File: src/rtl/bin_bcd_seq.sv
// Sequential shift-and-add-3 binary-to-BCD converter, one conversion in flight; done pulses BIN_W+1 cycles after accept.
// Optional BIN_BCD_SIGNED_EN: two's-complement input, converts magnitude and reports sign on neg.
module bin_bcd_seq #(
    parameter int BIN_W  = 8,
    parameter int DIGITS = 3
) (
    input  logic                  clk,
    input  logic                  rst_n,
    input  logic                  start,
    input  logic [BIN_W-1:0]      bin,
    output logic                  ready,
    output logic                  busy,
    output logic                  done,
    output logic [4*DIGITS-1:0]   bcd,
`ifdef BIN_BCD_SIGNED_EN
    output logic                  neg,
`endif
    output logic                  ovf
);
    localparam int BCD_W = 4 * DIGITS;
    localparam int CW    = $clog2(BIN_W + 1);

    typedef enum logic [1:0] {IDLE, SHIFT, DONE} state_t;

    state_t             state;
    logic [BIN_W-1:0]   bin_shift;
    logic [BCD_W-1:0]   acc;
    logic               ovf_acc;
    logic [CW-1:0]      count;
    logic [BCD_W-1:0]   adj;
    logic [BCD_W-1:0]   shifted;
    logic [BIN_W-1:0]   load_val;
`ifdef BIN_BCD_SIGNED_EN
    logic               neg_acc;

    // The most negative value negates to itself, which read unsigned is exactly its magnitude.
    assign load_val = bin[BIN_W-1] ? (~bin) + BIN_W'(1) : bin;
`else
    assign load_val = bin;
`endif

    // Per-digit adjust is 4-bit only; no carry crosses digit boundaries.
    always_comb begin
        adj = acc;
        for (int i = 0; i < DIGITS; i++) begin
            if (acc[4*i +: 4] >= 4'd5)
                adj[4*i +: 4] = acc[4*i +: 4] + 4'd3;
        end
        shifted = {adj[BCD_W-2:0], bin_shift[BIN_W-1]};
    end

    always_ff @(posedge clk or negedge rst_n) begin
        if (!rst_n) begin
            state     <= IDLE;
            ready     <= 1'b1;
            busy      <= 1'b0;
            done      <= 1'b0;
            bcd       <= '0;
            ovf       <= 1'b0;
            bin_shift <= '0;
            acc       <= '0;
            ovf_acc   <= 1'b0;
            count     <= '0;
`ifdef BIN_BCD_SIGNED_EN
            neg       <= 1'b0;
            neg_acc   <= 1'b0;
`endif
        end else begin
            done <= 1'b0;
            case (state)
                IDLE, DONE: begin
                    if (start) begin
                        bin_shift <= load_val;
                        acc       <= '0;
                        ovf_acc   <= 1'b0;
                        count     <= CW'(BIN_W);
                        state     <= SHIFT;
                        ready     <= 1'b0;
                        busy      <= 1'b1;
`ifdef BIN_BCD_SIGNED_EN
                        neg_acc   <= bin[BIN_W-1];
`endif
                    end else begin
                        state <= IDLE;
                    end
                end
                SHIFT: begin
                    acc       <= shifted;
                    bin_shift <= {bin_shift[BIN_W-2:0], 1'b0};
                    ovf_acc   <= ovf_acc | adj[BCD_W-1];
                    count     <= count - CW'(1);
                    // Final shift: publish result directly so outputs never show partial values.
                    if (count == CW'(1)) begin
                        bcd   <= shifted;
                        ovf   <= ovf_acc | adj[BCD_W-1];
                        done  <= 1'b1;
                        ready <= 1'b1;
                        busy  <= 1'b0;
                        state <= DONE;
`ifdef BIN_BCD_SIGNED_EN
                        neg   <= neg_acc;
`endif
                    end
                end
                default: begin
                    state <= IDLE;
                    ready <= 1'b1;
                    busy  <= 1'b0;
                end
            endcase
        end
    end
endmodule
File: config.mk
export PLATFORM = ihp-sg13g2
export DESIGN_NAME = bin_bcd_seq
export DESIGN_NICKNAME = d
export VERILOG_FILES = /design/src/rtl/bin_bcd_seq.sv
export SDC_FILE = /design/constraint.sdc
export NUM_CORES = 1
export LEC_CHECK = 0
export BUFFER_PORTS_ARGS = -buffer_cell sg13g2_buf_4
export CELL_PAD_IN_SITES_DETAIL_PLACEMENT = 1
export CELL_PAD_IN_SITES_GLOBAL_PLACEMENT = 2
export CORE_MARGIN = 18
export CORE_UTILIZATION = 41
export CTS_CLUSTER_SIZE = 7
export DETAILED_ROUTE_END_ITERATION = 7
export GPL_TIMING_DRIVEN = 0
export MAX_ROUTING_LAYER = Metal4
export PLACE_DENSITY_LB_ADDON = 0.2
export SETUP_SLACK_MARGIN = 0.4
export SYNTH_ARGS = -nofsm -noshare
export SYNTH_HDL_FRONTEND = slang
export SYNTH_SLANG_ARGS = --single-unit
File: constraint.sdc
create_clock -name clk -period 2.4 [get_ports clk]
set_input_delay 0.24 -clock clk [delete_from_list [all_inputs] [get_ports clk]]
set_output_delay 0.24 -clock clk [all_outputs]
set_load 0.005 [all_outputs]
==> results of run 1 <==
[per-stage QoR]
step	util, %	cells
2_1_floorplan	-	205
3_3_place_gp	46.64	231
3_5_place_dp	47.85	245
4_1_cts	49.74	259
5_1_grt	49.74	259
6_report	49.74	259
[synthesized netlist by cell type]
cell type  count  area, um2
dfrbpq_1      43       2107
nand2_1       37      268.5
o21ai_1       34      308.4
nor2_1        15      108.9
a21oi_1       12      108.9
inv_1         11      59.88
a22oi_1       10      108.5
nor3_1         9      81.65
nand2b_1       4      36.29
nand3_1        4      36.29
nor2b_1        4      36.29
a21o_1         3      38.10
and2_1         3      27.22
buf_1          3      21.77
buf_2          3      27.22
xnor2_1        3      43.55
buf_4          2      29.03
mux2_1         2      36.29
nand2b_2       1      14.52
nor2b_2        1      12.70
nor4_1         1      10.89
[layer usage]
layer   GRT usage, %  share of wire, %  routed length (um)
Metal4             0               1.5                 105
Metal3         8.959                41                2953
Metal5             -                 0                   0
Metal2         17.01                57                4092
[where the power goes]
group / switching (W) / internal, W / total, W
Sequential: 0.000170 / 0.00140 / 0.00157
Clock: 0.000161 / 0.000144 / 0.000305
Combinational: 0.000407 / 0.000349 / 0.000756
Total: 0.000738 / 0.00189 / 0.00263
[worst reg2reg max path, stage delays in order, from the launching register on]
cell and delay, ns:
dfrbpq_1 0.25, nor2b_2 0.21, nand3_1 0.10, buf_2 0.14
buf_4 0.11, buf_1 0.15, nand2_1 0.08, o21ai_1 0.06
[placed cells by master (no fill, tap or decap)]
cell type / n
nand2b_1: 4
nand2_1: 37
nor2b_2: 1
a22oi_1: 10
nor4_1: 1
dfrbpq_1: 43
o21ai_1: 34
xnor2_1: 3
buf_4: 37
nand3_1: 4
nor2_1: 15
a21o_1: 3
nor2b_1: 4
buf_2: 3
and2_1: 3
mux2_1: 2
nor3_1: 9
nand2b_2: 1
a21oi_1: 12
buf_1: 17
inv_1: 16
[worst paths after layout]
kind	from	end	slack, ns	cells past startpoint
worst max-delay path	state[0]$_DFFE_PN0P_	bcd[1]$_DFFE_PN0P_	1.18	7
worst min-delay path	bin[4]	bin_shift[4]$_DFFE_PN0P_	0.21	3
worst max register to register	state[0]$_DFFE_PN0P_	bcd[1]$_DFFE_PN0P_	1.18	7
worst min register to register	bcd[9]$_DFFE_PN0P_	bcd[9]$_DFFE_PN0P_	0.29	2
max in group asynchronous	rst_n	acc[9]$_DFFE_PN0P_	1.62	3
min in group asynchronous	rst_n	acc[3]$_DFFE_PN0P_	0.31	2
[registers in the layout, indices dropped and copies added (netlist names)]
name       flops
acc           12
bcd           12
bin_shift      8
count          4
state          2
busy           1
done           1
ovf            1
ovf_acc        1
ready          1
[logic make-up after synthesis]
family / Yosys count
simple gates: 79
compound gates: 59
flops: 43
buf+inv: 19
xor+xnor: 3
mux: 2
[final cells by class]
| type | count | area [um2] | area share [%] |
|---|---|---|---|
| clock inverter | 5 | 27.22 | 0.6545 |
| inverter | 11 | 59.88 | 1.440 |
| clock buffer | 9 | 130.6 | 3.141 |
| multi-input combinational | 143 | 1277 | 30.72 |
| timing repair buffer | 40 | 479.0 | 11.52 |
| sequential | 43 | 2107 | 50.65 |
| buffer | 8 | 78.02 | 1.876 |
==> key figures, run 1 <==
Placed design
  • DP Area: between 0.004 and 0.005 mm2
  • GPL Wtd Cong: 0.5792
  • Pre-CTS setup slack: between 1 and 1.5 ns
  • IO buf count: 26
  • Half-perimeter wire length after placement: 5559 um

Detailed routing
  • Drt pass-1 iters: 4
  • Post-route ant nets: 0
  • Final wirelength: 7152 um
  • # DRC: 0
  • Post-DR wirelength/cell: about 28 um
  • 1st-iter DRT viols: 81
  • Via count: 1610
  • Via density: 6.216

Setup path
  • Kind of critical path: flop to flop
  • Family with the most delay on the worst path: buffers and inverters
  • Worst Path Arrival: 1.32 ns
  • WP buf/inv: 3
  • CP required: 2.50 ns
  • Crit path largest cell delay: approximately 0.25 ns
  • Startpoint type of the worst setup path: flop
  • Peak fanout along the critical path: 8
  • CP max stage cell: dfrbpq_1
  • Critical Path, Cell by Cell: nor2b_2, nand3_1, buf_2, buf_4, buf_1, nand2_1, o21ai_1
  • CP Capture Type: flop

Synthesis
  • Number of synthesized register bits: 43
  • Syn Nets: 216
  • Cells after Synth: 205
  • Syn Std Cell Area: 0.003522 mm2
  • Share of synthesized area spent on multiplexers: under 10%
  • Synth Warn #: 1
  • Synth cell types: 21
  • Syn Area/Cell: approximately 17 um2
  • Simple logic cell fraction of the synthesized area: 17.98%
  • Post-synthesis sequential area ratio: 59.82%
  • Largest family of logic cells by synthesized area: simple AND/OR/NAND/NOR gates
  • Xor/xnor cell area share of the yosys netlist: 1.237%
  • Post-synthesis compound-gate area fraction: between 10% and 20%

GRT
  • Wire length of the first global-routing pass: 11120 um
  • Largest net degree at the start of global routing: 9
  • Initial antenna violation count: 0
  • Global route overflow: 0
  • GRT Overall Usage: around 8.7%
  • Vias in the first global route: between 1500 and 2000

CTS
  • CTS Buf Count: 9
  • Hold Buf Count CTS: 0
  • Clock transition at the registers of the reported paths: about 0.05 ns
  • TritonCTS Sinks: 43
  • Root buffer cell: buf_4
  • Post_cts resized: 0
  • H-tree depth: 3
  • Clock Path Buffers: 2
  • Postcts setup bufs: 0
  • Skew-Pair Late Insertion Delay: around 0.22 ns
  • CTS tree: done

Timing
  • Setup-failing EPs final: 0
  • Fin worst setup slack: roughly 1.2 ns
  • Worst slew margin: 88.26%
  • Fmax: about 820 MHz
  • Setup TNS: 0 ns
  • Count of final max-slew check failures: 0
  • Crit path time final: around 1.2 ns
  • Skew final: around 0.0048 ns
  • Worst Max-Slew Pin Slew: 0.2944 ns
  • Max-fanout violation count: 0
  • Period utilization: 50.70%
  • RSZ-0062 raised after global routing: false
  • Final hold violation count: 0
  • Final Hold Slack: around 0.21 ns

Floorplan
  • Tapcell Cnt: 0
  • # rows: 24
  • Chip height: around 130 um
  • Core area: 0.008361 mm2
  • Top-Level Pins: 27
  • Initial cell density of the core: 42.12%
  • Die X: 128.7 um
  • DIE AREA: 0.01656 mm2

Status
  • Status: finished, final reports clean

Power
  • Static Leakage: 256.9 nW
  • Peak VDD IR: 0.005440 V
  • Power, Total: 0.002629 W
  • Power density cells: 632.1 mW/mm2

Layout
  • Antenna cells: 0
  • Area delta synth->final: 18.08%
  • Cell area after layout: around 0.0042 mm2
  • Share of post-route cells with drive strength above 1: approximately 16%
  • Fillers: between 500 and 600
  • Final Net Count: 267

Job
  • Max Cap Violations: 0

Worst hold path
  • Hold crit path type: input pin to flop
No activity file was read; power rests on OpenSTA's default activity.
==> run 2: changes to the inputs <==
Settings changed: ABC_AREA from default to 1, CORE_UTILIZATION 41 to 38.
Clock period 2.4 ns to 1.2 ns, I/O delays scaled along.
==> run 2 against run 1 <==
Fmax rose by 22%; first-iteration DRC count rose by 3.7%; non-clock buffer count rose by 29; clock power rose by 110%; critical path depth increased by 2; combinational power grew to 4.2 times the previous value; global-route usage hardly changed; sequential power grew 100%; clock-buffer cell count unchanged; power rose to 2.6 times the previous value; largest power group is now combinational cells.
==> key figures, run 2 <==
GRT
  • Global route overflow: 0 (unchanged)
  • Wire length of the first global-routing pass: 11840 um (+6.4%)
  • Largest net degree at the start of global routing: 9 (unchanged)
  • Vias in the first global route: 1815 (+5.1%)
  • Initial antenna violation count: 0 (unchanged)
  • GRT Overall Usage: 8.651% (-0.035 points)

Synthesis
  • Xor/xnor cell area share of the yosys netlist: 1.227% (-0.0096 points)
  • Largest family of logic cells by synthesized area: simple AND/OR/NAND/NOR gates
  • Share of synthesized area spent on multiplexers: 0.5112% (-0.52 points)
  • Area share of the leading cell type in the synthesized netlist: 59.36% (-0.47 points)
  • Syn Nets: 222 (+2.8%)
  • Post-synthesis sequential area ratio: 59.36% (-0.47 points)
  • Syn Area/Cell: 16.82 um2 (-2.1%)
  • Syn Std Cell Area: 0.003549 mm2 (+0.77%)
  • Top cells by area, synth: dfrbpq_1, nand2_1, o21ai_1, inv_1, a21oi_1
  • Most used flip-flop cell after synthesis: dfrbpq_1
  • Synth cell types: 23 (+9.5%)
  • Post-synthesis compound-gate area fraction: 11.09% (-4.9 points)
  • Number of synthesized register bits: 43 (unchanged)
  • Synth Warn #: 1 (unchanged)
  • Top post-synthesis cells by count: nand2_1, dfrbpq_1, inv_1
  • Simple logic cell fraction of the synthesized area: 19.89% (+1.9 points)
  • Cells after Synth: 211 (+2.9%)
  • Most frequent cell after synthesis: nand2_1
  • Area leader, netlist: dfrbpq_1

Power
  • Pint: 0.004964 W (+160%)
  • Sequential share of power: 45.3% (-14 points)
  • Switching power: 0.001971 W (+170%)
  • Combinational share of power: 45.7% (+17 points)
  • Peak VDD IR: 0.01958 V (+260%)
  • Clock power frac: 9.0% (-2.6 points)
  • Switch share: 28.42% (+0.34 points)
  • Power density cells: 1366 mW/mm2 (+120%)
  • Power, Total: 0.006935 W (+160%)
  • Static Leakage: 265.0 nW (+3.2%)

Timing
  • Final hold violation count: 0 (unchanged)
  • Worst Max-Slew Pin Slew: 0.2561 ns (-0.03836 ns)
  • Setup-failing EPs final: 0 (unchanged)
  • Period utilization: 83.13% (+32 points)
  • Max-fanout violation count: 0 (unchanged)
  • Final Hold Slack: 0.04470 ns (-0.1675 ns)
  • RSZ-0062 raised after global routing: true
  • Worst slew margin: 89.79% (+1.5 points)
  • Crit path time final: 0.9976 ns (-0.2192 ns)
  • Count of final max-slew check failures: 0 (unchanged)
  • Skew final: 0.005685 ns (+0.0009087 ns)
  • Fmax: 1002 MHz (+22%)

CTS
  • CTS Buf Count: 9 (unchanged)
  • Skew-Pair Late Insertion Delay: 0.23 ns (about the same)
  • Clock Path Buffers: 2 (unchanged)
  • Root buffer cell: buf_4
  • CTS tree: done
  • Hold Buf Count CTS: 0 (unchanged)
  • TritonCTS Sinks: 43 (unchanged)
  • Clock transition at the registers of the reported paths: 0.05 ns (about the same)
  • H-tree depth: 3 (unchanged)

Setup path
  • Kind of critical path: flop to flop
  • Crit path largest cell delay: 0.19 ns (-0.06 ns)
  • Peak fanout along the critical path: 8 (unchanged)
  • CP max stage cell: dfrbpq_2
  • Critical Path, Cell by Cell: nor2b_2, buf_8, buf_16, inv_8, nor2_2, buf_8, buf_16, nand2_2, o21ai_1
  • Worst Path Arrival: 1.10 ns (-0.22 ns)
  • R2R Path End: bcd[5]$_DFFE_PN0P_
  • CP required: 1.30 ns (-1.20 ns)
  • Worst flop-to-flop path startpoint: state[0]$_DFFE_PN0P_
  • CP Capture Type: flop
  • FF-to-FF path depth: 9 (+2)
  • Startpoint type of the worst setup path: flop
  • Flop2flop setup slack: 0.20 ns (-0.98 ns)

Layout
  • Most common cell after layout, fill and taps aside: dfrbpq_1
  • Largest regs: acc x12, bcd x12, bin_shift x8
  • Area of the multi-input gates: 0.001294 mm2 (+1.3%)
  • Cell area after layout: 0.005077 mm2 (+22%)
  • Antenna cells: 0 (unchanged)
  • Most frequent cells in the layout: dfrbpq_1, buf_4, nand2_1
  • Share of post-route cells with drive strength above 1: 39.32% (+23 points)
  • Final Net Count: 303 (+13%)
  • Fillers: 586 (-0.51%)
  • Area delta synth->final: 43.05%
  • Post-layout util: 55.96% (+6.2 points)
  • Non-Filler Instances: 295 (+14%)
  • Sequential cell area: 0.002112 mm2 (+0.26%)

Detailed routing
  • Via count: 1671 (+3.8%)
  • Drt pass-1 iters: 4 (unchanged)
  • # DRC: 0 (unchanged)
  • Via density: 5.664 (-8.9%)
  • Post-route ant nets: 0 (unchanged)
  • 1st-iter DRT viols: 84 (+3.7%)
  • Metal3 wire length: 3215 um (+8.9%)
  • Metal4 WL: 85 um (-19%)
  • Metal2 wire length: 4425 um (+8.1%)
  • Post-DR wirelength/cell: 26.19 um (-5.1%)
  • Final wirelength: 7727 um (+8.0%)

Worst hold path
  • WHS Endpoint: bin_shift[0]$_DFFE_PN0P_
  • Hold Path Cell Cnt: 3 (unchanged)
  • Hold crit path type: input pin to flop
  • Hold Crit Start: bin[0]

Placed design
  • Placed Instances: 250 (+2.0%)
  • GPL Wtd Cong: 0.5833 (+0.71%)
  • DP Area: 0.004041 mm2 (+1.0%)
  • IO buf count: 26 (unchanged)
  • Half-perimeter wire length after placement: 4987 um (-10%)

Job
  • Max Cap Violations: 0 (unchanged)

Floorplan
  • DIE AREA: 0.01759 mm2 (+6.2%)
  • # rows: 25 (+4.2%)
  • Chip height: 132.6 um (+3.1%)
  • Die X: 132.6 um (+3.1%)
  • Core area: 0.009072 mm2 (+8.5%)
  • Initial cell density of the core: 39.12% (-3.0 points)
  • Top-Level Pins: 27 (unchanged)
  • Tapcell Cnt: 0 (unchanged)

Status
  • Status: finished, final reports clean
[run 2: routing by layer]
metal / global-route usage (%) / up-vias / share of wire (%)
Metal5: - / - / 0
Metal3: 9.366 / 18 / 42
Metal4: 0 / 0 / 1.1
Metal2: 16.35 / 771 / 57
Metal1: - / 882 / -
[run 2: power groups by stage]
| stage | clock [W] | combinational [W] | sequential, W |
|---|---|---|---|
| after global routing | 0.000701 | 0.00343 | 0.00319 |
| after global placement | 0 | 0.00183 | 0.00314 |
| after CTS | 0.000641 | 0.00279 | 0.00312 |
| after floorplan | 0 | 0.00120 | 0.00309 |
| final | 0.000627 | 0.00317 | 0.00314 |
| after detailed placement | 0 | 0.00189 | 0.00315 |
[run 2: cell type report]
class,instances,area share [%]
multi-input combinational,133,25.48
clock buffer,9,2.573
sequential,43,41.60
inverter,28,3.717
timing repair buffer,70,22.41
clock inverter,5,0.5361
buffer,7,3.681
[run 2: worst max-delay path, delay by kind of cell (launching register included)]
kind,cells,cell delay [ns]
compound gates,1,0.04
buf+inv,5,0.37
flops,1,0.19
simple gates,3,0.27
[run 2: cells by family (layout without fill, tap and decap cells)]
group	count (synthesis)	count (layout)
flops	43	43
xor+xnor	3	3
simple gates	89	89
mux	1	1
buf+inv	35	119
compound gates	40	40
[run 2: stage by stage]
stage / setup TNS (ns) / worst slack, ns
after floorplan: 0 / 0.3349
after global placement: 0 / 0.1644
after detailed placement: -3.255 / -0.2681
after CTS: 0 / 0.2331
after global routing: 0 / 0.1451
final: 0 / 0.2024
[run 2: repair_timing]
action,CTS,global route
setup buffers,21,10
endpoints found under the setup margin,43,42
pin swaps,10,12
resized for setup,65,27
[run 2: how the worst max path moves through the flow]
stage                              start            endpoint  slack, ns
detailed placement  state[0]$_DFFE_PN0P_  bcd[1]$_DFFE_PN0P_      -0.27
global route        state[0]$_DFFE_PN0P_  bcd[5]$_DFFE_PN0P_       0.15
CTS                 state[0]$_DFFE_PN0P_  bcd[4]$_DFFE_PN0P_       0.23
finish              state[0]$_DFFE_PN0P_  bcd[5]$_DFFE_PN0P_       0.20
floorplan           state[0]$_DFFE_PN0P_  bcd[5]$_DFFE_PN0P_       0.33
global placement    state[0]$_DFFE_PN0P_  bcd[2]$_DFFE_PN0P_       0.16
